Note: the PDK is modified. The flow below ran on ASAP7 with modified .lib files, in which the cells' delays, pin capacitances and power were randomly rescaled. The results are therefore not those of the original ASAP7. The other PDK files (.lef, .gds, wire RC) are unchanged.

===== src/rtl/alu_pipe_if.sv =====
// alu_pipe_if: operand/handshake bus and result bus for alu_pipe.
// The zero signal exists only when ALU_PIPE_ZERO_FLAG_EN is defined.
interface alu_pipe_if #(
  parameter int WIDTH = 8
);
  logic             in_valid;
  logic             in_ready;
  logic [WIDTH-1:0] xin;
  logic [WIDTH-1:0] yin;
  logic             carry_in;
  logic             end_bar;
  logic             cmpl_x;
  logic             cmpl_y;
  logic             op_and;
  logic             op_xor;
  logic             op_arith;
  logic             out_valid;
  logic [WIDTH-1:0] zout;
  logic             overflow;
  logic             carry_out;
`ifdef ALU_PIPE_ZERO_FLAG_EN
  logic             zero;
`endif

  modport master (
`ifdef ALU_PIPE_ZERO_FLAG_EN
    input  zero,
`endif
    output in_valid, xin, yin, carry_in, end_bar,
    output cmpl_x, cmpl_y, op_and, op_xor, op_arith,
    input  in_ready, out_valid, zout, overflow, carry_out
  );

  modport slave (
`ifdef ALU_PIPE_ZERO_FLAG_EN
    output zero,
`endif
    input  in_valid, xin, yin, carry_in, end_bar,
    input  cmpl_x, cmpl_y, op_and, op_xor, op_arith,
    output in_ready, out_valid, zout, overflow, carry_out
  );
endinterface


===== src/rtl/alu_pipe.sv =====
// alu_pipe: digit-pipelined WIDTH-bit ALU, valid/ready in, multi-word carry chain.
// Define ALU_PIPE_ZERO_FLAG_EN to add the registered zero flag output.
module alu_pipe #(
  parameter int WIDTH = 8,
  parameter int DIGIT = 2
) (
  input logic       clk,
  input logic       rst,
  alu_pipe_if.slave bus
);
  localparam int S  = WIDTH / DIGIT;
  localparam int L  = S + 1;
  localparam int CW = $clog2(L + 1);

  typedef enum logic [1:0] {
    OP_NONE,
    OP_AND,
    OP_XOR,
    OP_ARITH
  } op_e;

  typedef struct packed {
    logic             v;
    op_e              op;
    logic             c;
    logic [WIDTH-1:0] x;
    logic [WIDTH-1:0] y;
    logic [WIDTH-1:0] z;
  } stg_t;

  stg_t             pipe_q [S+1];
  stg_t             pipe_d [S+1];
  logic             chain_q, chain_d;
  logic [CW-1:0]    stall_q, stall_d;
  logic             out_valid_q, out_valid_d;
  logic [WIDTH-1:0] zout_q, zout_d;
  logic             ovf_q, ovf_d;
  logic             cout_q, cout_d;
`ifdef ALU_PIPE_ZERO_FLAG_EN
  logic             zero_q, zero_d;
`endif
  op_e              op_sel;
  logic             acc;

  assign bus.in_ready = ~rst & (stall_q == '0);
  assign acc          = bus.in_valid & bus.in_ready;

  // Resolve the op select: arith beats xor beats and.
  always_comb begin
    op_sel = OP_NONE;
    if (bus.op_arith)    op_sel = OP_ARITH;
    else if (bus.op_xor) op_sel = OP_XOR;
    else if (bus.op_and) op_sel = OP_AND;
  end

  // Stage 0 captures operands; stage k resolves digit k-1 and ripples carry.
  always_comb begin
    logic [DIGIT:0]   sum;
    logic [DIGIT-1:0] xd;
    logic [DIGIT-1:0] yd;
    logic [DIGIT-1:0] zd;
    sum = '0;
    xd  = '0;
    yd  = '0;
    zd  = '0;
    pipe_d[0].v  = acc;
    pipe_d[0].op = op_sel;
    pipe_d[0].c  = chain_q ? cout_q : bus.carry_in;
    pipe_d[0].x  = bus.xin ^ {WIDTH{bus.cmpl_x}};
    pipe_d[0].y  = bus.yin ^ {WIDTH{bus.cmpl_y}};
    pipe_d[0].z  = '0;
    for (int k = 1; k <= S; k++) begin
      pipe_d[k] = pipe_q[k-1];
      xd  = pipe_q[k-1].x[(k-1)*DIGIT +: DIGIT];
      yd  = pipe_q[k-1].y[(k-1)*DIGIT +: DIGIT];
      sum = {1'b0, xd} + {1'b0, yd}
          + {{DIGIT{1'b0}}, pipe_q[k-1].c};
      case (pipe_q[k-1].op)
        OP_ARITH: zd = sum[DIGIT-1:0];
        OP_XOR:   zd = xd ^ yd;
        OP_AND:   zd = xd & yd;
        default:  zd = '0;
      endcase
      pipe_d[k].z[(k-1)*DIGIT +: DIGIT] = zd;
      pipe_d[k].c = (pipe_q[k-1].op == OP_ARITH) & sum[DIGIT];
    end
  end

  // Output register loads on a finished word and otherwise holds.
  always_comb begin
    out_valid_d = pipe_q[S].v;
    zout_d      = zout_q;
    ovf_d       = ovf_q;
    cout_d      = cout_q;
`ifdef ALU_PIPE_ZERO_FLAG_EN
    zero_d      = zero_q;
`endif
    if (pipe_q[S].v) begin
      zout_d = pipe_q[S].z;
      cout_d = pipe_q[S].c;
      // carry into the MSB is recovered from the MSB sum bit
      ovf_d  = (pipe_q[S].op == OP_ARITH)
             & (pipe_q[S].x[WIDTH-1] ^ pipe_q[S].y[WIDTH-1]
              ^ pipe_q[S].z[WIDTH-1] ^ pipe_q[S].c);
`ifdef ALU_PIPE_ZERO_FLAG_EN
      zero_d = (pipe_q[S].z == '0);
`endif
    end
  end

  // Chain flag and the stall that waits for the chained carry.
  always_comb begin
    chain_d = chain_q;
    stall_d = (stall_q != '0) ? stall_q - CW'(1) : stall_q;
    if (acc) begin
      chain_d = (op_sel == OP_ARITH) & ~bus.end_bar;
      if (chain_d) stall_d = CW'(L);
    end
  end

  // State update with synchronous reset dropping all in-flight words.
  always_ff @(posedge clk) begin
    if (rst) begin
      for (int k = 0; k <= S; k++) pipe_q[k] <= '0;
      chain_q     <= 1'b0;
      stall_q     <= '0;
      out_valid_q <= 1'b0;
      zout_q      <= '0;
      ovf_q       <= 1'b0;
      cout_q      <= 1'b0;
`ifdef ALU_PIPE_ZERO_FLAG_EN
      zero_q      <= 1'b0;
`endif
    end else begin
      pipe_q      <= pipe_d;
      chain_q     <= chain_d;
      stall_q     <= stall_d;
      out_valid_q <= out_valid_d;
      zout_q      <= zout_d;
      ovf_q       <= ovf_d;
      cout_q      <= cout_d;
`ifdef ALU_PIPE_ZERO_FLAG_EN
      zero_q      <= zero_d;
`endif
    end
  end

  assign bus.out_valid = out_valid_q;
  assign bus.zout      = zout_q;
  assign bus.overflow  = ovf_q;
  assign bus.carry_out = cout_q;
`ifdef ALU_PIPE_ZERO_FLAG_EN
  assign bus.zero      = zero_q;
`endif

endmodule


===== src/flat_wrapper.sv =====
// flat-port wrapper written by rule: the top's interface ports become plain ports
module alu_pipe_flat 
#(
  parameter int WIDTH = 8,
  parameter int DIGIT = 2
)
  (clk, rst, bus_in_valid, bus_xin, bus_yin, bus_carry_in, bus_end_bar, bus_cmpl_x, bus_cmpl_y, bus_op_and, bus_op_xor, bus_op_arith, bus_in_ready, bus_out_valid, bus_zout, bus_overflow, bus_carry_out);
  alu_pipe_if #(.WIDTH(WIDTH)) bus_i ();
  input logic clk;
  input logic rst;
  input wire logic [$bits(bus_i.in_valid)-1:0] bus_in_valid;
  input wire logic [$bits(bus_i.xin)-1:0] bus_xin;
  input wire logic [$bits(bus_i.yin)-1:0] bus_yin;
  input wire logic [$bits(bus_i.carry_in)-1:0] bus_carry_in;
  input wire logic [$bits(bus_i.end_bar)-1:0] bus_end_bar;
  input wire logic [$bits(bus_i.cmpl_x)-1:0] bus_cmpl_x;
  input wire logic [$bits(bus_i.cmpl_y)-1:0] bus_cmpl_y;
  input wire logic [$bits(bus_i.op_and)-1:0] bus_op_and;
  input wire logic [$bits(bus_i.op_xor)-1:0] bus_op_xor;
  input wire logic [$bits(bus_i.op_arith)-1:0] bus_op_arith;
  output wire logic [$bits(bus_i.in_ready)-1:0] bus_in_ready;
  output wire logic [$bits(bus_i.out_valid)-1:0] bus_out_valid;
  output wire logic [$bits(bus_i.zout)-1:0] bus_zout;
  output wire logic [$bits(bus_i.overflow)-1:0] bus_overflow;
  output wire logic [$bits(bus_i.carry_out)-1:0] bus_carry_out;
  assign bus_i.in_valid = bus_in_valid;
  assign bus_i.xin = bus_xin;
  assign bus_i.yin = bus_yin;
  assign bus_i.carry_in = bus_carry_in;
  assign bus_i.end_bar = bus_end_bar;
  assign bus_i.cmpl_x = bus_cmpl_x;
  assign bus_i.cmpl_y = bus_cmpl_y;
  assign bus_i.op_and = bus_op_and;
  assign bus_i.op_xor = bus_op_xor;
  assign bus_i.op_arith = bus_op_arith;
  assign bus_in_ready = bus_i.in_ready;
  assign bus_out_valid = bus_i.out_valid;
  assign bus_zout = bus_i.zout;
  assign bus_overflow = bus_i.overflow;
  assign bus_carry_out = bus_i.carry_out;
  alu_pipe #(.WIDTH(WIDTH), .DIGIT(DIGIT)) u_core (.clk(clk), .rst(rst), .bus(bus_i));
endmodule

===== config.mk =====
export PLATFORM = asap7
export DESIGN_NAME = alu_pipe_flat
export DESIGN_NICKNAME = d
export VERILOG_FILES = /design/src/rtl/alu_pipe_if.sv /design/src/rtl/alu_pipe.sv /design/src/flat_wrapper.sv
export SDC_FILE = /design/constraint.sdc
export NUM_CORES = 1
export LEC_CHECK = 0
export BUFFER_PORTS_ARGS = -buffer_cell BUFx2_ASAP7_75t_R
export CAP_MARGIN = 0
export CORE_MARGIN = 3
export CORE_UTILIZATION = 28
export CORNER = WC
export CTS_CLUSTER_DIAMETER = 10
export CTS_CLUSTER_SIZE = 24
export DETAILED_ROUTE_END_ITERATION = 7
export GPL_ROUTABILITY_DRIVEN = 0
export GPL_TIMING_DRIVEN = 1
export MAX_ROUTING_LAYER = M5
export PLACE_DENSITY = 0.48
export SLEW_MARGIN = 0
export SYNTH_ARGS = -nofsm -noshare
export SYNTH_HDL_FRONTEND = slang
export SYNTH_SLANG_ARGS = --single-unit
export WC_NLDM_LIB_FILES = /design/modified/asap7sc7p5t_AO_RVT_SS_nldm_211120.lib /design/modified/asap7sc7p5t_INVBUF_RVT_SS_nldm_220122.lib /design/modified/asap7sc7p5t_OA_RVT_SS_nldm_211120.lib /design/modified/asap7sc7p5t_SIMPLE_RVT_SS_nldm_211120.lib /design/modified/asap7sc7p5t_SEQ_RVT_SS_nldm_220123.lib

===== constraint.sdc =====
# times in ps, capacitances in fF
create_clock -name clk -period 740 [get_ports clk]
set_input_delay 148 -clock clk [delete_from_list [all_inputs] [get_ports clk]]
set_output_delay 148 -clock clk [all_outputs]
set_load 1 [all_outputs]

===== asap7_excerpts/config.mk =====
# Excerpt of asap7/config.mk
# A value set with ?= is a default, which the design's own settings replace.
export DONT_USE_CELLS          = *x1p*_ASAP7* *xp*_ASAP7*
export DONT_USE_CELLS          += SDF* ICG*
export IO_PLACER_H             ?= M4
export IO_PLACER_V             ?= M5
export MIN_ROUTING_LAYER       ?= M2
export MIN_CLK_ROUTING_LAYER   ?= M4
export MAX_ROUTING_LAYER       ?= M7

===== asap7_excerpts/tech.lef =====
# Excerpt of asap7/lef/asap7_tech_1x_201209.lef
LAYER M1
  TYPE ROUTING ;
  DIRECTION VERTICAL ;
  PITCH 0.036 ;
  WIDTH 0.018 ;
END M1
LAYER M2
  TYPE ROUTING ;
  DIRECTION HORIZONTAL ;
  WIDTH 0.018 ;
  PITCH 0.045 0.036 ;
END M2
LAYER M3
  TYPE ROUTING ;
  DIRECTION VERTICAL ;
  PITCH 0.036 ;
  WIDTH 0.018 ;
END M3
LAYER M4
  TYPE ROUTING ;
  DIRECTION HORIZONTAL ;
  PITCH 0.048 ;
  WIDTH 0.024 ;
END M4
LAYER M5
  TYPE ROUTING ;
  DIRECTION VERTICAL ;
  PITCH 0.048 ;
  WIDTH 0.024 ;
END M5
LAYER M6
  TYPE ROUTING ;
  DIRECTION HORIZONTAL ;
  PITCH 0.064 ;
  WIDTH 0.032 ;
END M6
LAYER M7
  TYPE ROUTING ;
  DIRECTION VERTICAL ;
  PITCH 0.064 ;
  WIDTH 0.032 ;
  TYPE ROUTING ;
  DIRECTION VERTICAL ;
END M7
# Excerpt of asap7/lef/asap7sc7p5t_28_R_1x_220121a.lef
SITE asap7sc7p5t
  CLASS CORE ;
  SIZE 0.054 BY 0.270 ;
END asap7sc7p5t

===== asap7_excerpts/setRC.tcl =====
# Excerpt of asap7/setRC.tcl
# Resistance in kohm and capacitance in fF, per um of wire. Final timing uses extracted values instead.
set_layer_rc -layer M2 -resistance 4.62311E-02 -capacitance 1.84542E-01
set_layer_rc -layer M3 -resistance 3.63251E-02 -capacitance 1.53955E-01
set_layer_rc -layer M4 -resistance 2.03083E-02 -capacitance 1.89434E-01
set_layer_rc -layer M5 -resistance 1.93005E-02 -capacitance 1.71593E-01
set_layer_rc -layer M6 -resistance 1.18619E-02 -capacitance 1.76146E-01
set_layer_rc -layer M7 -resistance 1.25311E-02 -capacitance 1.47030E-01
set_wire_rc -signal -resistance 3.23151E-02 -capacitance 1.73323E-01
set_wire_rc -clock -resistance 5.13971E-02 -capacitance 1.44549E-01

===== asap7_excerpts/modified/cells.lib =====
/* modified .lib (not the original values) */
/* Excerpt of the modified library that the flow read. Cells: for some kinds of gate, the type with
   the most instances after synthesis of the first run. It also covers part of the worst setup path
   after layout of the first run. Delay tables are given for some arcs of that path, cut to the rows
   and columns near its slews and loads. Further tables are examples, with their first few index
   points only. Units and nominal conditions, the same in each file, are given once. Everything else
   is left out. */
/* /design/modified/asap7sc7p5t_AO_RVT_SS_nldm_211120.lib (modified) */
library (asap7sc7p5t_AO_RVT_SS_nldm_211120) {
  delay_model : table_lookup;
  capacitive_load_unit (1,ff);
  leakage_power_unit : "1pW";
  time_unit : "1ps";
  voltage_unit : "1V";
  input_threshold_pct_fall : 50;
  input_threshold_pct_rise : 50;
  nom_voltage : 0.63;
  output_threshold_pct_fall : 50;
  output_threshold_pct_rise : 50;
  slew_lower_threshold_pct_fall : 10;
  slew_lower_threshold_pct_rise : 10;
  slew_upper_threshold_pct_fall : 90;
  slew_upper_threshold_pct_rise : 90;
  lu_table_template (delay_template_7x7_x1) {
    variable_1 : input_net_transition;
    variable_2 : total_output_net_capacitance;
  }
  cell (AO21x1_ASAP7_75t_R) {
    area : 0.08748;
    leakage_power () {
      value : 2425.27;
    }
    pin (Y) {
      direction : output;
      function : "(A1 * A2) + (B)";
      timing () {
        related_pin : "A1";
        timing_sense : positive_unate;
        timing_type : combinational;
        cell_rise (delay_template_7x7_x1) {
          index_1 ("5, 10");
          index_2 ("0.72, 1.44");
          values ( \
            "21.0961, 25.5853", \
            "22.1757, 26.6675" \
          );
        }
      }
    }
    pin (A1) {
      direction : input;
      capacitance : 0.391025;
      rise_capacitance : 0.391025;
      fall_capacitance : 0.385366;
    }
    pin (A2) {
      direction : input;
      capacitance : 0.401472;
      rise_capacitance : 0.401291;
      fall_capacitance : 0.401472;
    }
    pin (B) {
      direction : input;
      capacitance : 0.402147;
      rise_capacitance : 0.399259;
      fall_capacitance : 0.402147;
    }
  }
}
/* /design/modified/asap7sc7p5t_INVBUF_RVT_SS_nldm_220122.lib (modified) */
library (asap7sc7p5t_INVBUF_RVT_SS_nldm_211120) {
  lu_table_template (delay_template_7x7_x1) {
    variable_1 : input_net_transition;
    variable_2 : total_output_net_capacitance;
  }
  cell (BUFx2_ASAP7_75t_R) {
    area : 0.0729;
    leakage_power () {
      value : 1584.16;
    }
    pin (Y) {
      direction : output;
      function : "A";
      timing () {
        related_pin : "A";
        timing_sense : positive_unate;
        timing_type : combinational;
        cell_rise (delay_template_7x7_x1) {
          index_1 ("20, 40");
          index_2 ("1.44, 2.88");
          values ( \
            "22.7217, 26.7295", \
            "27.8935, 31.9169" \
          );
        }
      }
    }
    pin (A) {
      direction : input;
      capacitance : 0.48624;
      rise_capacitance : 0.48624;
      fall_capacitance : 0.48612;
    }
  }
  cell (BUFx3_ASAP7_75t_R) {
    area : 0.08748;
    pin (Y) {
      direction : output;
      function : "A";
      timing () {
        related_pin : "A";
        timing_sense : positive_unate;
        timing_type : combinational;
        cell_fall (delay_template_7x7_x1) {
          index_1 ("5, 10, 20");
          index_2 ("11.52, 23.04, 46.08");
          values ( \
            "33.3043, 47.699, 76.0737", \
            "34.5429, 48.9373, 77.333", \
            "37.3396, 51.7453, 80.1298" \
          );
        }
      }
    }
    pin (A) {
      direction : input;
      capacitance : 0.564199;
      rise_capacitance : 0.56415;
      fall_capacitance : 0.564199;
    }
  }
  cell (INVx1_ASAP7_75t_R) {
    area : 0.04374;
    leakage_power () {
      value : 1188.03;
    }
    pin (Y) {
      direction : output;
      function : "!A";
    }
    pin (A) {
      direction : input;
      capacitance : 0.584554;
      rise_capacitance : 0.584554;
      fall_capacitance : 0.583893;
    }
  }
  cell (INVx2_ASAP7_75t_R) {
    area : 0.05832;
    pin (Y) {
      direction : output;
      function : "!A";
      timing () {
        related_pin : "A";
        timing_sense : negative_unate;
        timing_type : combinational;
        cell_rise (delay_template_7x7_x1) {
          index_1 ("80, 160");
          index_2 ("11.52, 23.04, 46.08");
          values ( \
            "78.3284, 119.427, 201.552", \
            "106.745, 153.905, 235.764" \
          );
        }
      }
    }
    pin (A) {
      direction : input;
      capacitance : 1.12045;
      rise_capacitance : 1.12045;
      fall_capacitance : 1.11873;
    }
  }
}
/* /design/modified/asap7sc7p5t_OA_RVT_SS_nldm_211120.lib (modified) */
library (asap7sc7p5t_OA_RVT_SS_nldm_211120) {
  lu_table_template (delay_template_7x7_x1) {
    variable_1 : input_net_transition;
    variable_2 : total_output_net_capacitance;
  }
  cell (OA211x2_ASAP7_75t_R) {
    area : 0.11664;
    leakage_power () {
      value : 2693.66;
    }
    pin (Y) {
      direction : output;
      function : "(A1 * B * C) + (A2 * B * C)";
      timing () {
        related_pin : "A1";
        timing_sense : positive_unate;
        timing_type : combinational;
        cell_rise (delay_template_7x7_x1) {
          index_1 ("5, 10, 20");
          index_2 ("1.44, 2.88, 5.76");
          values ( \
            "37.4556, 43.9148, 54.7271", \
            "38.8292, 45.2726, 56.098", \
            "41.7609, 48.2231, 59.0295" \
          );
        }
      }
    }
    pin (A1) {
      direction : input;
      capacitance : 0.511345;
      rise_capacitance : 0.508561;
      fall_capacitance : 0.511345;
    }
    pin (A2) {
      direction : input;
      capacitance : 0.543985;
      rise_capacitance : 0.543985;
      fall_capacitance : 0.543477;
    }
    pin (B) {
      direction : input;
      capacitance : 0.412384;
      rise_capacitance : 0.412384;
      fall_capacitance : 0.406727;
    }
    pin (C) {
      direction : input;
      capacitance : 0.423926;
      rise_capacitance : 0.423926;
      fall_capacitance : 0.416144;
    }
  }
}
/* /design/modified/asap7sc7p5t_SIMPLE_RVT_SS_nldm_211120.lib (modified) */
library (asap7sc7p5t_SIMPLE_RVT_SS_nldm_211120) {
  lu_table_template (delay_template_7x7_x1) {
    variable_1 : input_net_transition;
    variable_2 : total_output_net_capacitance;
  }
  power_lut_template (power_template_7x7_x1) {
    variable_1 : input_transition_time;
    variable_2 : total_output_net_capacitance;
  }
  cell (AND2x2_ASAP7_75t_R) {
    area : 0.08748;
    leakage_power () {
      value : 2122.95;
    }
    pin (Y) {
      direction : output;
      function : "(A * B)";
    }
    pin (A) {
      direction : input;
      capacitance : 0.447496;
      rise_capacitance : 0.447496;
      fall_capacitance : 0.437154;
    }
    pin (B) {
      direction : input;
      capacitance : 0.490388;
      rise_capacitance : 0.489888;
      fall_capacitance : 0.490388;
    }
  }
  cell (AND4x1_ASAP7_75t_R) {
    area : 0.10206;
    pin (Y) {
      direction : output;
      function : "(A * B * C * D)";
      timing () {
        related_pin : "D";
        timing_sense : positive_unate;
        timing_type : combinational;
        cell_rise (delay_template_7x7_x1) {
          index_1 ("160, 320");
          index_2 ("0.72, 1.44, 2.88, 5.76");
          values ( \
            "51.5456, 57.0853, 66.4176, 82.6095", \
            "61.7319, 67.7516, 77.4388, 94.1244" \
          );
        }
      }
    }
    pin (A) {
      direction : input;
      capacitance : 0.553061;
      rise_capacitance : 0.552403;
      fall_capacitance : 0.553061;
    }
    pin (B) {
      direction : input;
      capacitance : 0.510941;
      rise_capacitance : 0.510941;
      fall_capacitance : 0.502132;
    }
    pin (C) {
      direction : input;
      capacitance : 0.507309;
      rise_capacitance : 0.507309;
      fall_capacitance : 0.496968;
    }
    pin (D) {
      direction : input;
      capacitance : 0.526481;
      rise_capacitance : 0.526481;
      fall_capacitance : 0.514802;
    }
  }
  cell (FAx1_ASAP7_75t_R) {
    area : 0.20412;
    leakage_power () {
      value : 3477.62;
    }
    pin (CON) {
      direction : output;
      function : "(!A * !B) + (!A * !CI) + (!B * !CI)";
      timing () {
        related_pin : "A";
        timing_sense : negative_unate;
        timing_type : combinational;
        cell_rise (delay_template_7x7_x1) {
          index_1 ("5, 10, 20");
          index_2 ("0.72, 1.44, 2.88");
          values ( \
            "26.1217, 34.4783, 51.0511", \
            "27.6475, 36.0297, 52.6422", \
            "30.3428, 38.7547, 55.3516" \
          );
        }
      }
    }
    pin (SN) {
      direction : output;
      function : "(A * B * !CI) + (A * !B * CI) + (!A * B * CI) + (!A * !B * !CI)";
    }
    pin (A) {
      direction : input;
      capacitance : 1.69823;
      rise_capacitance : 1.69823;
      fall_capacitance : 1.6949;
    }
    pin (B) {
      direction : input;
      capacitance : 1.85817;
      rise_capacitance : 1.85714;
      fall_capacitance : 1.85817;
    }
    pin (CI) {
      direction : input;
      capacitance : 1.41006;
      rise_capacitance : 1.40542;
      fall_capacitance : 1.41006;
    }
  }
  cell (NAND2x1_ASAP7_75t_R) {
    area : 0.08748;
    leakage_power () {
      value : 1162.69;
    }
    pin (Y) {
      direction : output;
      function : "(!A) + (!B)";
      timing () {
        related_pin : "A";
        timing_sense : negative_unate;
        timing_type : combinational;
        cell_rise (delay_template_7x7_x1) {
          index_1 ("5, 10, 20");
          index_2 ("0.72, 1.44");
          values ( \
            "20.8328, 27.4385", \
            "23.1211, 29.7836", \
            "28.0446, 34.6667" \
          );
        }
      }
    }
    pin (A) {
      direction : input;
      capacitance : 0.739919;
      rise_capacitance : 0.739919;
      fall_capacitance : 0.713936;
    }
    pin (B) {
      direction : input;
      capacitance : 0.739555;
      rise_capacitance : 0.739482;
      fall_capacitance : 0.739555;
    }
  }
  cell (NOR2x1_ASAP7_75t_R) {
    area : 0.08748;
    leakage_power () {
      value : 1366.06;
    }
    pin (Y) {
      direction : output;
      function : "(!A * !B)";
      timing () {
        related_pin : "A";
        timing_sense : negative_unate;
        timing_type : combinational;
        cell_rise (delay_template_7x7_x1) {
          index_1 ("5, 10");
          index_2 ("0.72, 1.44");
          values ( \
            "17.9887, 23.9873", \
            "20.0941, 26.1372" \
          );
        }
      }
      internal_power () {
        related_pin : "B";
        rise_power (power_template_7x7_x1) {
          index_1 ("5, 10");
          index_2 ("0.72, 1.44");
          values ( \
            "0.14325, 0.145335", \
            "0.13941, 0.14191" \
          );
        }
      }
    }
    pin (A) {
      direction : input;
      capacitance : 1.00602;
      rise_capacitance : 0.977008;
      fall_capacitance : 1.00602;
    }
    pin (B) {
      direction : input;
      capacitance : 1.02255;
      rise_capacitance : 1.02255;
      fall_capacitance : 1.02071;
    }
  }
  cell (OR4x1_ASAP7_75t_R) {
    area : 0.10206;
    leakage_power () {
      value : 1146.57;
    }
    pin (Y) {
      direction : output;
      function : "(A) + (B) + (C) + (D)";
      timing () {
        related_pin : "A";
        timing_sense : positive_unate;
        timing_type : combinational;
        cell_rise (delay_template_7x7_x1) {
          index_1 ("5, 10");
          index_2 ("0.72, 1.44");
          values ( \
            "14.1132, 17.6859", \
            "15.4852, 19.0585" \
          );
        }
      }
    }
    pin (A) {
      direction : input;
      capacitance : 0.432111;
      rise_capacitance : 0.432111;
      fall_capacitance : 0.429913;
    }
    pin (B) {
      direction : input;
      capacitance : 0.397706;
      rise_capacitance : 0.392715;
      fall_capacitance : 0.397706;
    }
    pin (C) {
      direction : input;
      capacitance : 0.394565;
      rise_capacitance : 0.388399;
      fall_capacitance : 0.394565;
    }
    pin (D) {
      direction : input;
      capacitance : 0.409458;
      rise_capacitance : 0.401927;
      fall_capacitance : 0.409458;
    }
  }
  cell (XOR2x2_ASAP7_75t_R) {
    area : 0.16038;
    leakage_power () {
      value : 2764.89;
    }
    pin (Y) {
      direction : output;
      function : "(A * !B) + (!A * B)";
      timing () {
        related_pin : "A";
        timing_sense : positive_unate;
        timing_type : combinational;
        when : "!B";
        cell_rise (delay_template_7x7_x1) {
          index_1 ("5, 10, 20");
          index_2 ("1.44, 2.88, 5.76");
          values ( \
            "44.3833, 52.5869, 66.7216", \
            "46.3404, 54.5264, 68.6511", \
            "49.7117, 57.8974, 71.9994" \
          );
        }
      }
      internal_power () {
        related_pin : "B";
        when : "!A";
        rise_power (power_template_7x7_x1) {
          index_1 ("5, 10");
          index_2 ("1.44, 2.88, 5.76");
          values ( \
            "0.222283, 0.229081, 0.236723", \
            "0.220918, 0.227443, 0.235146" \
          );
        }
      }
    }
    pin (A) {
      direction : input;
      capacitance : 0.643914;
      rise_capacitance : 0.595465;
      fall_capacitance : 0.643914;
    }
    pin (B) {
      direction : input;
      capacitance : 0.684879;
      rise_capacitance : 0.684879;
      fall_capacitance : 0.678796;
    }
  }
}
/* /design/modified/asap7sc7p5t_SEQ_RVT_SS_nldm_220123.lib (modified) */
library (asap7sc7p5t_SEQ_RVT_SS_nldm_220123) {
  lu_table_template (delay_template_7x7) {
    variable_1 : input_net_transition;
    variable_2 : total_output_net_capacitance;
  }
  power_lut_template (passive_power_template_7x1) {
    variable_1 : input_transition_time;
  }
  cell (DFFHQNx1_ASAP7_75t_R) {
    area : 0.2916;
    leakage_power () {
      value : 2644.52;
    }
    pin (QN) {
      direction : output;
      function : "IQN";
      timing () {
        related_pin : "CLK";
        timing_sense : non_unate;
        timing_type : rising_edge;
        cell_rise (delay_template_7x7) {
          index_1 ("5, 10");
          index_2 ("0.72, 1.44");
          values ( \
            "86.1169, 95.6684", \
            "88.3756, 97.9206" \
          );
        }
      }
    }
    pin (CLK) {
      direction : input;
      capacitance : 0.410907;
      rise_capacitance : 0.410842;
      fall_capacitance : 0.410907;
      internal_power () {
        when : "(!D * !QN)";
        fall_power (passive_power_template_7x1) {
          index_1 ("5, 10");
          values ( \
            "0.482893, 0.480643" \
          );
        }
      }
    }
    pin (D) {
      direction : input;
      capacitance : 0.482748;
      rise_capacitance : 0.482748;
      fall_capacitance : 0.477164;
    }
    ff (IQN,IQNN) {
      clocked_on : "CLK";
      next_state : "!D";
    }
  }
}

The following results are with the modified .lib, not the original.
# Cells and area after synthesis of the first run, for the excerpt's cell types
# synth_cells_by_type
lib_cell	count	total_area_um2
DFFHQNx1	97	28.285
NOR2x1	52	4.549
INVx1	45	1.968
XOR2x2	18	2.887
AND2x2	18	1.575
AO21x1	15	1.312
NAND2x1	13	1.137
OA211x2	12	1.400
OR4x1	12	1.225
BUFx2	12	0.875
FAx1	8	1.633
INVx2	5	0.292
BUFx3	3	0.262
AND4x1	1	0.102
other types (11)	31	3.980
all cells	342	51.482

# Slew, load and delay along the final worst setup path of the first run
# With extracted wires. A load is pins plus wire; the timer also models wire resistance, so a delay can differ from the table's value at that load.
# layout_path_start
path_kind	input-to-output
input_arrival_ps	148.0
# layout_path_arcs
lib_cell	pins	edge_in_out	wire_delay_in_ps	in_slew_ps	fanout	output_load_fF	cell_delay_ps
BUFx3	A -> Y	fall -> fall	0.1	0.3	32	35.66	53.0
INVx2	A -> Y	fall -> rise	5.3	109.7	32	18.50	112.8
AND4x1	D -> Y	rise -> rise	2.0	175.1	4	2.37	64.0
BUFx2	A -> Y	rise -> rise	0.2	39.4	1	1.37	27.5
# layout_path_end
arrival_time_ps	413.1
required_ps	592.0
setup_slack_ps	178.9

The following results are with the modified .lib, not the original.
==> results of run 1 <==
-- kinds of logic (layout without fill, tap and decap cells) --
kind of cell	count (synthesis)	after routing
AO/OA/AOI/OAI	44	44
XOR/XNOR	24	24
adder cells (fa/ha/maj)	8	8
buffers and inverters	66	104
flip-flops	97	97
AND/OR/NAND/NOR	103	103
-- state kept, by name, summed over array words and instances, names as in the netlist --
signal                count
u_core.out_valid_d        1
u_core.bus.zout           8
u_core.pipe_d            64
u_core.bus.overflow       1
u_core.stall_q            3
u_core.bus.out_valid      1
u_core.bus.carry_out      1
u_core.pipe_q            17
u_core.chain_q            1
-- routing by layer --
metal / share of wire / track usage / up-vias
M7: 0 / - / -
M6: 0 / - / 0
M5: 0.047 / 0.0134 / 0
M4: 0.12 / 0.0185 / 24
M3: 0.42 / 0.0381 / 82
M2: 0.41 / 0.0432 / 1198
M1: - / - / 1105
-- worst max path at each step --
stage,startpoint,endpoint,slack (ps),cells past startpoint
5_1_grt,rst,bus_in_ready,156,4
6_report,rst,bus_in_ready,179,4
3_5_place_dp,rst,bus_in_ready,168,4
2_1_floorplan,u_core.pipe_d[40]$_SDFF_PP0_,u_core.pipe_d[5]$_SDFF_PP0_,338,7
3_3_place_gp,rst,bus_in_ready,170,4
4_1_cts,rst,bus_in_ready,168,4
-- critical path, cell delays in order --
cell	delay, ps
BUFx3	53
INVx2	113
AND4x1	64
BUFx2	27
-- final cells by class --
cell class / instances / area share
clock buffer: 10 / 0.0173
multi-input combinational: 179 / 0.341
sequential: 97 / 0.494
timing repair buffer: 38 / 0.0488
inverter: 50 / 0.0394
tap: 98 / 0.0499
clock inverter: 6 / 0.0102
-- stage by stage --
step / utilization / worst slack [ps] / power (uW)
after floorplan: - / 338 / 160
after global placement: 0.312 / 170 / 163
after detailed placement: 0.312 / 168 / 163
after CTS: 0.321 / 168 / 218
after global routing: 0.321 / 156 / 223
final: 0.321 / 179 / 216
-- power breakdown --
| part | internal, uW | leakage [uW] | total [uW] | switching, uW |
|---|---|---|---|---|
| sequential | 136 | 0.215 | 139 | 2.96 |
| combinational | 10.9 | 0.394 | 18.5 | 7.20 |
| clock | 19.2 | 0.0299 | 58.4 | 39.2 |
| total | 166 | 0.640 | 216 | 49.3 |
-- synthesized netlist by cell type --
library cell	number
NOR2x1	52
NOR2x2	2
DFFHQNx1	97
AND3x1	3
BUFx12f	1
BUFx3	3
OA22x2	2
OR4x1	12
NAND2x1	13
INVx1	45
AOI21x1	10
AO32x1	1
XOR2x2	18
AO21x1	15
FAx1	8
AND4x1	1
INVx2	5
OAI21x1	1
OA21x2	3
BUFx2	12
AND2x2	18
XNOR2x2	6
OR3x1	1
OA211x2	12
OR4x2	1
==> results_dict.tcl, run 1 <==
set metrics [dict create \
    die_y_um 19.6 \
    yosysWarnings 1 \
    synth_fa_ha_area_frac 0.0317 \
    grt_pass1_wl_um 1080 \
    vias_per_cell 5.04 \
    cp-end-kind "output pin" \
    ctsResizeCount 0 \
    worstHoldEndpoint "u_core.pipe_q[1]$_SDFF_PP0_" \
    placed_cell_area_sq_um 55.7 \
    final_area_sq_um 57.3 \
    grt_usage 0.0295 \
    yosys.area.top_type_share 0.549 \
    min_period_ps 561 \
    synth.yosys.seq_area_share 0.549 \
    cts_sinks 97 \
    wl_per_cell_um 1.38 \
    drv_slew 0 \
    path_clk_slew_ps 31 \
    wl_um 660 \
    reg2reg_from "u_core.pipe_d[40]$_SDFF_PP0_" \
    hold_viol 0 \
    cts_hold_buf 0 \
    synth_comb_area_leader "simple AND/OR/NAND/NOR gates" \
    synth_cells 342 \
    final_antenna_net_count 0 \
    port_buffers 37 \
    overflow 0 \
    fin_hold_ws_ps 90.3 \
    setup_viol 0 \
    dpl.hpwl_um 522 \
    dp_cells 462 \
    hp-start "u_core.pipe_d[1]$_SDFF_PP0_" \
    wl_m2_um 271 \
    core_sq_um 179 \
    status "finished clean" \
    fin_skew_ps 5.54 \
    numCtsBuffers 9 \
    rsz0062_at_grt "false" \
    tightest_slew_ps 176 \
    drt_pass1_iterations 3 \
    m4WireLength_um 80 \
    finalSetupTns_ps 0 \
    num_vias 2409 \
    relSlewSlack 0.451 \
    yosys.area_share.simple 0.182 \
    cp.required_ps 592 \
    synth-xor-area-share 0.0748 \
    crit_type "in2out" \
    initial_utilization 0.288 \
    peakVddDrop_v 0.000804 \
    wl_m3_um 277 \
    die_w_um 19.6 \
    syn_avg_cell_area_sq_um 0.151 \
    cts_setup_buffers 0 \
    cp.arrival_ps 413 \
    layout.cells.non_filler 478 \
    layout_common_cells "DFFHQNx1, NOR2x1, INVx1, BUFx2" \
    synthToLayoutAreaGrowth_pct 11.3 \
    max-cap-violations 0 \
    register_area_sq_um 28.3 \
    r2r_cells 7 \
    reg2reg_to "u_core.pipe_d[5]$_SDFF_PP0_" \
    hold_depth 1 \
    synth_top_cell_by_area "DFFHQNx1" \
    insertedDiodeCount 0 \
    syn-cell-area_sq_um 51.5 \
    fillerInstances 762 \
    synth.area.top_cells "DFFHQNx1, NOR2x1, XOR2x2" \
    cts_buffer_depth 2 \
    worst_setup_path_start_kind "input port" \
    max_freq_ghz 1.78 \
    finalCritPeriodShare 0.758 \
    multi_input_area_sq_um 19.5 \
    io_pins 38 \
    layout-drive-gt1-share 0.318 \
    drcViolationCount 0 \
    path_max_fanout 32 \
    hold_class "reg2reg" \
    power.density_nw_per_um2 3770 \
    syn-num-nets 376 \
    ctsHtreeMaxLevel 3 \
    final_common_cell "DFFHQNx1" \
    nNetsFinal 409 \
    r2r_slack_ps 316 \
    leakagePower_uw 0.640 \
    cts-root-buf "BUFx4" \
    grt_max_degree 36 \
    synthDistinctLibCells 25 \
    die_area_sq_um 383 \
    row_count 49 \
    drt_iter0_markers 98 \
    synth_seq_cells 97 \
    clk_latency_ps 71 \
    grt_pass1_vias 2311 \
    cts_tree "done" \
    synth-compound-area-share 0.0915 \
]
No activity file was read; power rests on OpenSTA's default activity.
==> inputs of run 2 (changes only) <==
Settings changed: PLACE_DENSITY 0.48 to 0.49.
Clock period 740 ps to 460 ps, I/O delays scaled along.
The following results are with the modified .lib, not the original.
==> results_dict.tcl, run 2 (same netlist as run 1, synthesis figures left out) <==
set metrics [dict create \
    drt_iter0_markers 81 \
    dpl.hpwl_um 508 \
    crit_type "reg2reg" \
    ctsResizeCount 0 \
    fin_skew_ps 4.65 \
    max-cap-violations 0 \
    largest_reg_flops 64 \
    setup_ws_ps 42.0 \
    cp-end-kind "flip-flop" \
    nNetsFinal 410 \
    io_pins 38 \
    layout-drive-gt1-share 0.320 \
    row_count 49 \
    peakVddDrop_v 0.00148 \
    cpLargestDelayFamily "flip-flops" \
    pre_cts_ws_ps 42.7 \
    hold_class "in2reg" \
    clk_latency_ps 69 \
    placed_cell_area_sq_um 55.9 \
    fin_hold_ws_ps 35.7 \
    insertedDiodeCount 0 \
    cts_sinks 97 \
    numCtsBuffers 9 \
    final_area_sq_um 57.7 \
    die_area_sq_um 383 \
    relSlewSlack 0.544 \
    final_common_cell "DFFHQNx1" \
    cp_slowest_cell "DFFHQNx1" \
    die_y_um 19.6 \
    port_buffers 37 \
    cp.arrival_ps 460 \
    cp.required_ps 502 \
    rsz0062_at_grt "false" \
    layout_common_cells "DFFHQNx1, NOR2x1, INVx1, BUFx2" \
    finalSetupTns_ps 0 \
    finalCritPeriodShare 0.909 \
    core_sq_um 179 \
    wl_per_cell_um 1.36 \
    num_vias 2408 \
    power.density_nw_per_um2 6130 \
    ctsHtreeMaxLevel 3 \
    critPathMaxStageDelay_ps 120 \
    max_freq_ghz 2.39 \
    drv_slew 0 \
    grt_max_degree 44 \
    cts_hold_buf 0 \
    path_buf_inv 2 \
    final_antenna_net_count 0 \
    path_max_fanout 4 \
    hold_viol 0 \
    cts_buffer_depth 2 \
    tightest_slew_ps 146 \
    wl_um 652 \
    die_w_um 19.6 \
    cts_setup_buffers 0 \
    cts-root-buf "BUFx4" \
    status "finished clean" \
    grt_pass1_vias 2378 \
    worst_setup_path_start_kind "flip-flop" \
    path_clk_slew_ps 32 \
    leakagePower_uw 0.644 \
    fillerInstances 762 \
    cts_tree "done" \
    synthToLayoutAreaGrowth_pct 12.1 \
    drt_pass1_iterations 4 \
    crit_chain "INVx1 -> FAx1 -> INVx1 -> FAx1 -> OA22x2 -> OA211x2 -> NOR2x2" \
    min_period_ps 418 \
    vias_per_cell 5.03 \
    overflow 0 \
    grt_pass1_wl_um 1080 \
    initial_utilization 0.288 \
    setup_viol 0 \
    grt_usage 0.0284 \
    drcViolationCount 0 \
]
## run 2: cell count changes in the layout (fill, tap and decap cells not counted)
cell,change
BUFx6f,+1
INVx2,+1
INVx5,-3
BUFx12f,+2
## run 2: layout make-up
cell class | count | area [sq um] | share of cell area
Tap cell | 98 | 2.86 | 0.0495
Timing Repair Buffer | 39 | 2.95 | 0.0510
Inverter | 50 | 2.26 | 0.0391
Multi-Input combinational cell | 179 | 19.5 | 0.338
Clock inverter | 4 | 0.335 | 0.00581
Clock buffer | 12 | 1.52 | 0.0263
Sequential cell | 97 | 28.3 | 0.490
## run 2: routing by layer
layer,global-route usage,routed length (um),up-vias
M3,0.0360,270,85
M1,-,-,1107
M5,0.00754,21,0
M6,-,0,0
M2,0.0443,275,1197
M7,-,0,-
M4,0.0206,85,19
## run 2: worst reg2reg max path, stage by stage (launching register included)
cell,delay (ps)
DFFHQNx1,120
INVx1,37
FAx1,34
INVx1,29
FAx1,56
OA22x2,43
OA211x2,54
NOR2x2,19
## run 2: final timing paths
| check | startpoint | to | slack [ps] | cells past startpoint |
|---|---|---|---|---|
| worst max-delay path | u_core.pipe_d[40]$_SDFF_PP0_ | u_core.pipe_d[5]$_SDFF_PP0_ | 42 | 7 |
| worst min-delay path | bus_in_valid | u_core.pipe_d[111]$_SDFF_PP0_ | 36 | 2 |
| worst max register to register | u_core.pipe_d[40]$_SDFF_PP0_ | u_core.pipe_d[5]$_SDFF_PP0_ | 42 | 7 |
| worst min register to register | u_core.pipe_d[4]$_SDFF_PP0_ | u_core.pipe_q[4]$_SDFF_PP0_ | 92 | 1 |
## run 2: power breakdown
part	switching [uW]	leakage (uW)	internal, uW
clock	60.3	0.0317	39.7
combinational	11.7	0.397	17.7
sequential	4.78	0.215	219
total	76.8	0.644	276
## run 2: metrics by stage
step / std cells / power, uW / util
3_5_place_dp: 463 / 262 / 0.313
4_1_cts: 479 / 357 / 0.323
2_1_floorplan: 342 / 258 / -
6_report: 479 / 354 / 0.323
3_3_place_gp: 463 / 261 / 0.313
5_1_grt: 479 / 365 / 0.323
==> inputs of run 3 (changes only) <==
Settings changed: PLACE_DENSITY 0.49 to unset.
Clock period 460 ps to 350 ps, I/O delays scaled along.
The following results are with the modified .lib, not the original.
==> results_dict.tcl, run 3 (same netlist as run 1, synthesis figures left out) <==
set metrics [dict create \
    cp-end-kind "flip-flop" \
    peakVddDrop_v 0.00214 \
    grt-busiest-layer "M2" \
    leakagePower_uw 0.675 \
    min_period_ps 394 \
    setup_ws_ps -44.0 \
    cp_slowest_cell "DFFHQNx1" \
    max_freq_ghz 2.54 \
    placed_cell_area_sq_um 57.4 \
    hold_class "in2reg" \
    ctsHtreeMaxLevel 3 \
    hold_viol 0 \
    wl_um 660 \
    layout_common_cells "DFFHQNx1, NOR2x1, INVx1, BUFx2, BUFx3" \
    crit_chain "INVx1 -> FAx1 -> INVx1 -> FAx1 -> OA22x2 -> OA211x2 -> NOR2x2" \
    fillerInstances 781 \
    clk_latency_ps 68 \
    ctsResizeCount 0 \
    final_antenna_net_count 0 \
    path_clk_slew_ps 30 \
    fin_skew_ps 4.70 \
    grt_pass1_wl_um 1080 \
    die_w_um 19.6 \
    finalCritPeriodShare 1.13 \
    final_common_cell "DFFHQNx1" \
    layout.cells.non_filler 501 \
    power.density_nw_per_um2 7700 \
    drcViolationCount 0 \
    dp_cells 480 \
    finalSetupTns_ps -44.0 \
    drt_pass1_iterations 4 \
    num_vias 2527 \
    row_count 49 \
    drt_iter0_markers 74 \
    m3_usage 0.0385 \
    die_y_um 19.6 \
    worst_setup_path_start_kind "flip-flop" \
    nNetsFinal 432 \
    cts_buffer_depth 2 \
    io_pins 38 \
    cts_tree "done" \
    total_power_uw 458 \
    cts_hold_buf 0 \
    port_buffers 37 \
    rsz0062_at_grt "true" \
    die_area_sq_um 383 \
    cp.required_ps 393 \
    max-cap-violations 0 \
    grt_max_degree 40 \
    overflow 0 \
    final_area_sq_um 59.5 \
    path_max_fanout 2 \
    critPathMaxStageDelay_ps 103 \
    core_sq_um 179 \
    insertedDiodeCount 0 \
    largest_reg_flops 64 \
    hold_depth 2 \
    r2r_cells 7 \
    fin_util 0.333 \
    relSlewSlack 0.616 \
    m2_usage 0.0417 \
    initial_utilization 0.288 \
    status "finished with violations" \
    crit_type "reg2reg" \
    tightest_slew_ps 123 \
    grt_pass1_vias 2446 \
    violations "negative setup slack" \
    dpl.hpwl_um 529 \
    vias_per_cell 5.04 \
    wl_per_cell_um 1.32 \
    layout-drive-gt1-share 0.357 \
    drv_slew 0 \
    cts-root-buf "BUFx4" \
    setup_viol 1 \
    cp.arrival_ps 437 \
    numCtsBuffers 9 \
    grt_usage 0.0285 \
    synthToLayoutAreaGrowth_pct 15.6 \
    grt_util_m4 0.0185 \
    cts_sinks 97 \
]
run 3: final timing paths:
path,start,end,slack (ps)
worst max-delay path,u_core.pipe_d[40]$_SDFF_PP0_,u_core.pipe_d[5]$_SDFF_PP0_,-44
worst max register to register,u_core.pipe_d[40]$_SDFF_PP0_,u_core.pipe_d[5]$_SDFF_PP0_,-44
worst min-delay path,bus_in_valid,u_core.pipe_d[111]$_SDFF_PP0_,15
worst min register to register,u_core.pipe_d[3]$_SDFF_PP0_,u_core.pipe_q[3]$_SDFF_PP0_,92
run 3: worst max-delay path: cells and delay by family (launching register included):
family,cells,cell delay [ps]
AOI/OAI and AO/OA,2,95
adders and majority gates,2,91
buffers and inverters,2,61
DFF,1,103
and+or+nand+nor,1,19
run 3: repair_timing:
action,in CTS,in global routing
pin swaps,9,9
endpoints found under the setup margin,4,5
setup buffers,2,3
run 3: layer usage:
metal	vias to the layer above	share of wire	wire length, um
M1	1151	-	-
M2	1276	0.40	262
M3	79	0.43	282
M4	21	0.13	86
M5	0	0.045	30
M6	0	0	0
M7	-	0	0
run 3: area by class of cell:
type / instances / area, sq um / share of cell area
inverter: 50 / 2.26 / 0.0380
timing repair buffer: 61 / 4.87 / 0.0818
clock buffer: 12 / 1.43 / 0.0240
sequential: 97 / 28.3 / 0.475
tap: 98 / 2.86 / 0.0480
clock inverter: 4 / 0.277 / 0.00465
multi-input combinational: 179 / 19.5 / 0.328
run 3: through the flow:
step / hold slack (ps) / setup slack (ps)
floorplan: 65.2 / -49.5
finish: 15.4 / -44.0
global route: 9.45 / -61.0
detailed placement: 95.1 / -47.9
global placement: 94.7 / -43.0
CTS: 12.5 / -46.0
run 3: where the power goes:
group	switching, uW	total (uW)	leakage, uW	internal [uW]
registers	5.07	293	0.215	288
clock network	74.5	122	0.0273	47.7
logic	17.2	42.8	0.432	25.1
total	96.7	458	0.675	361
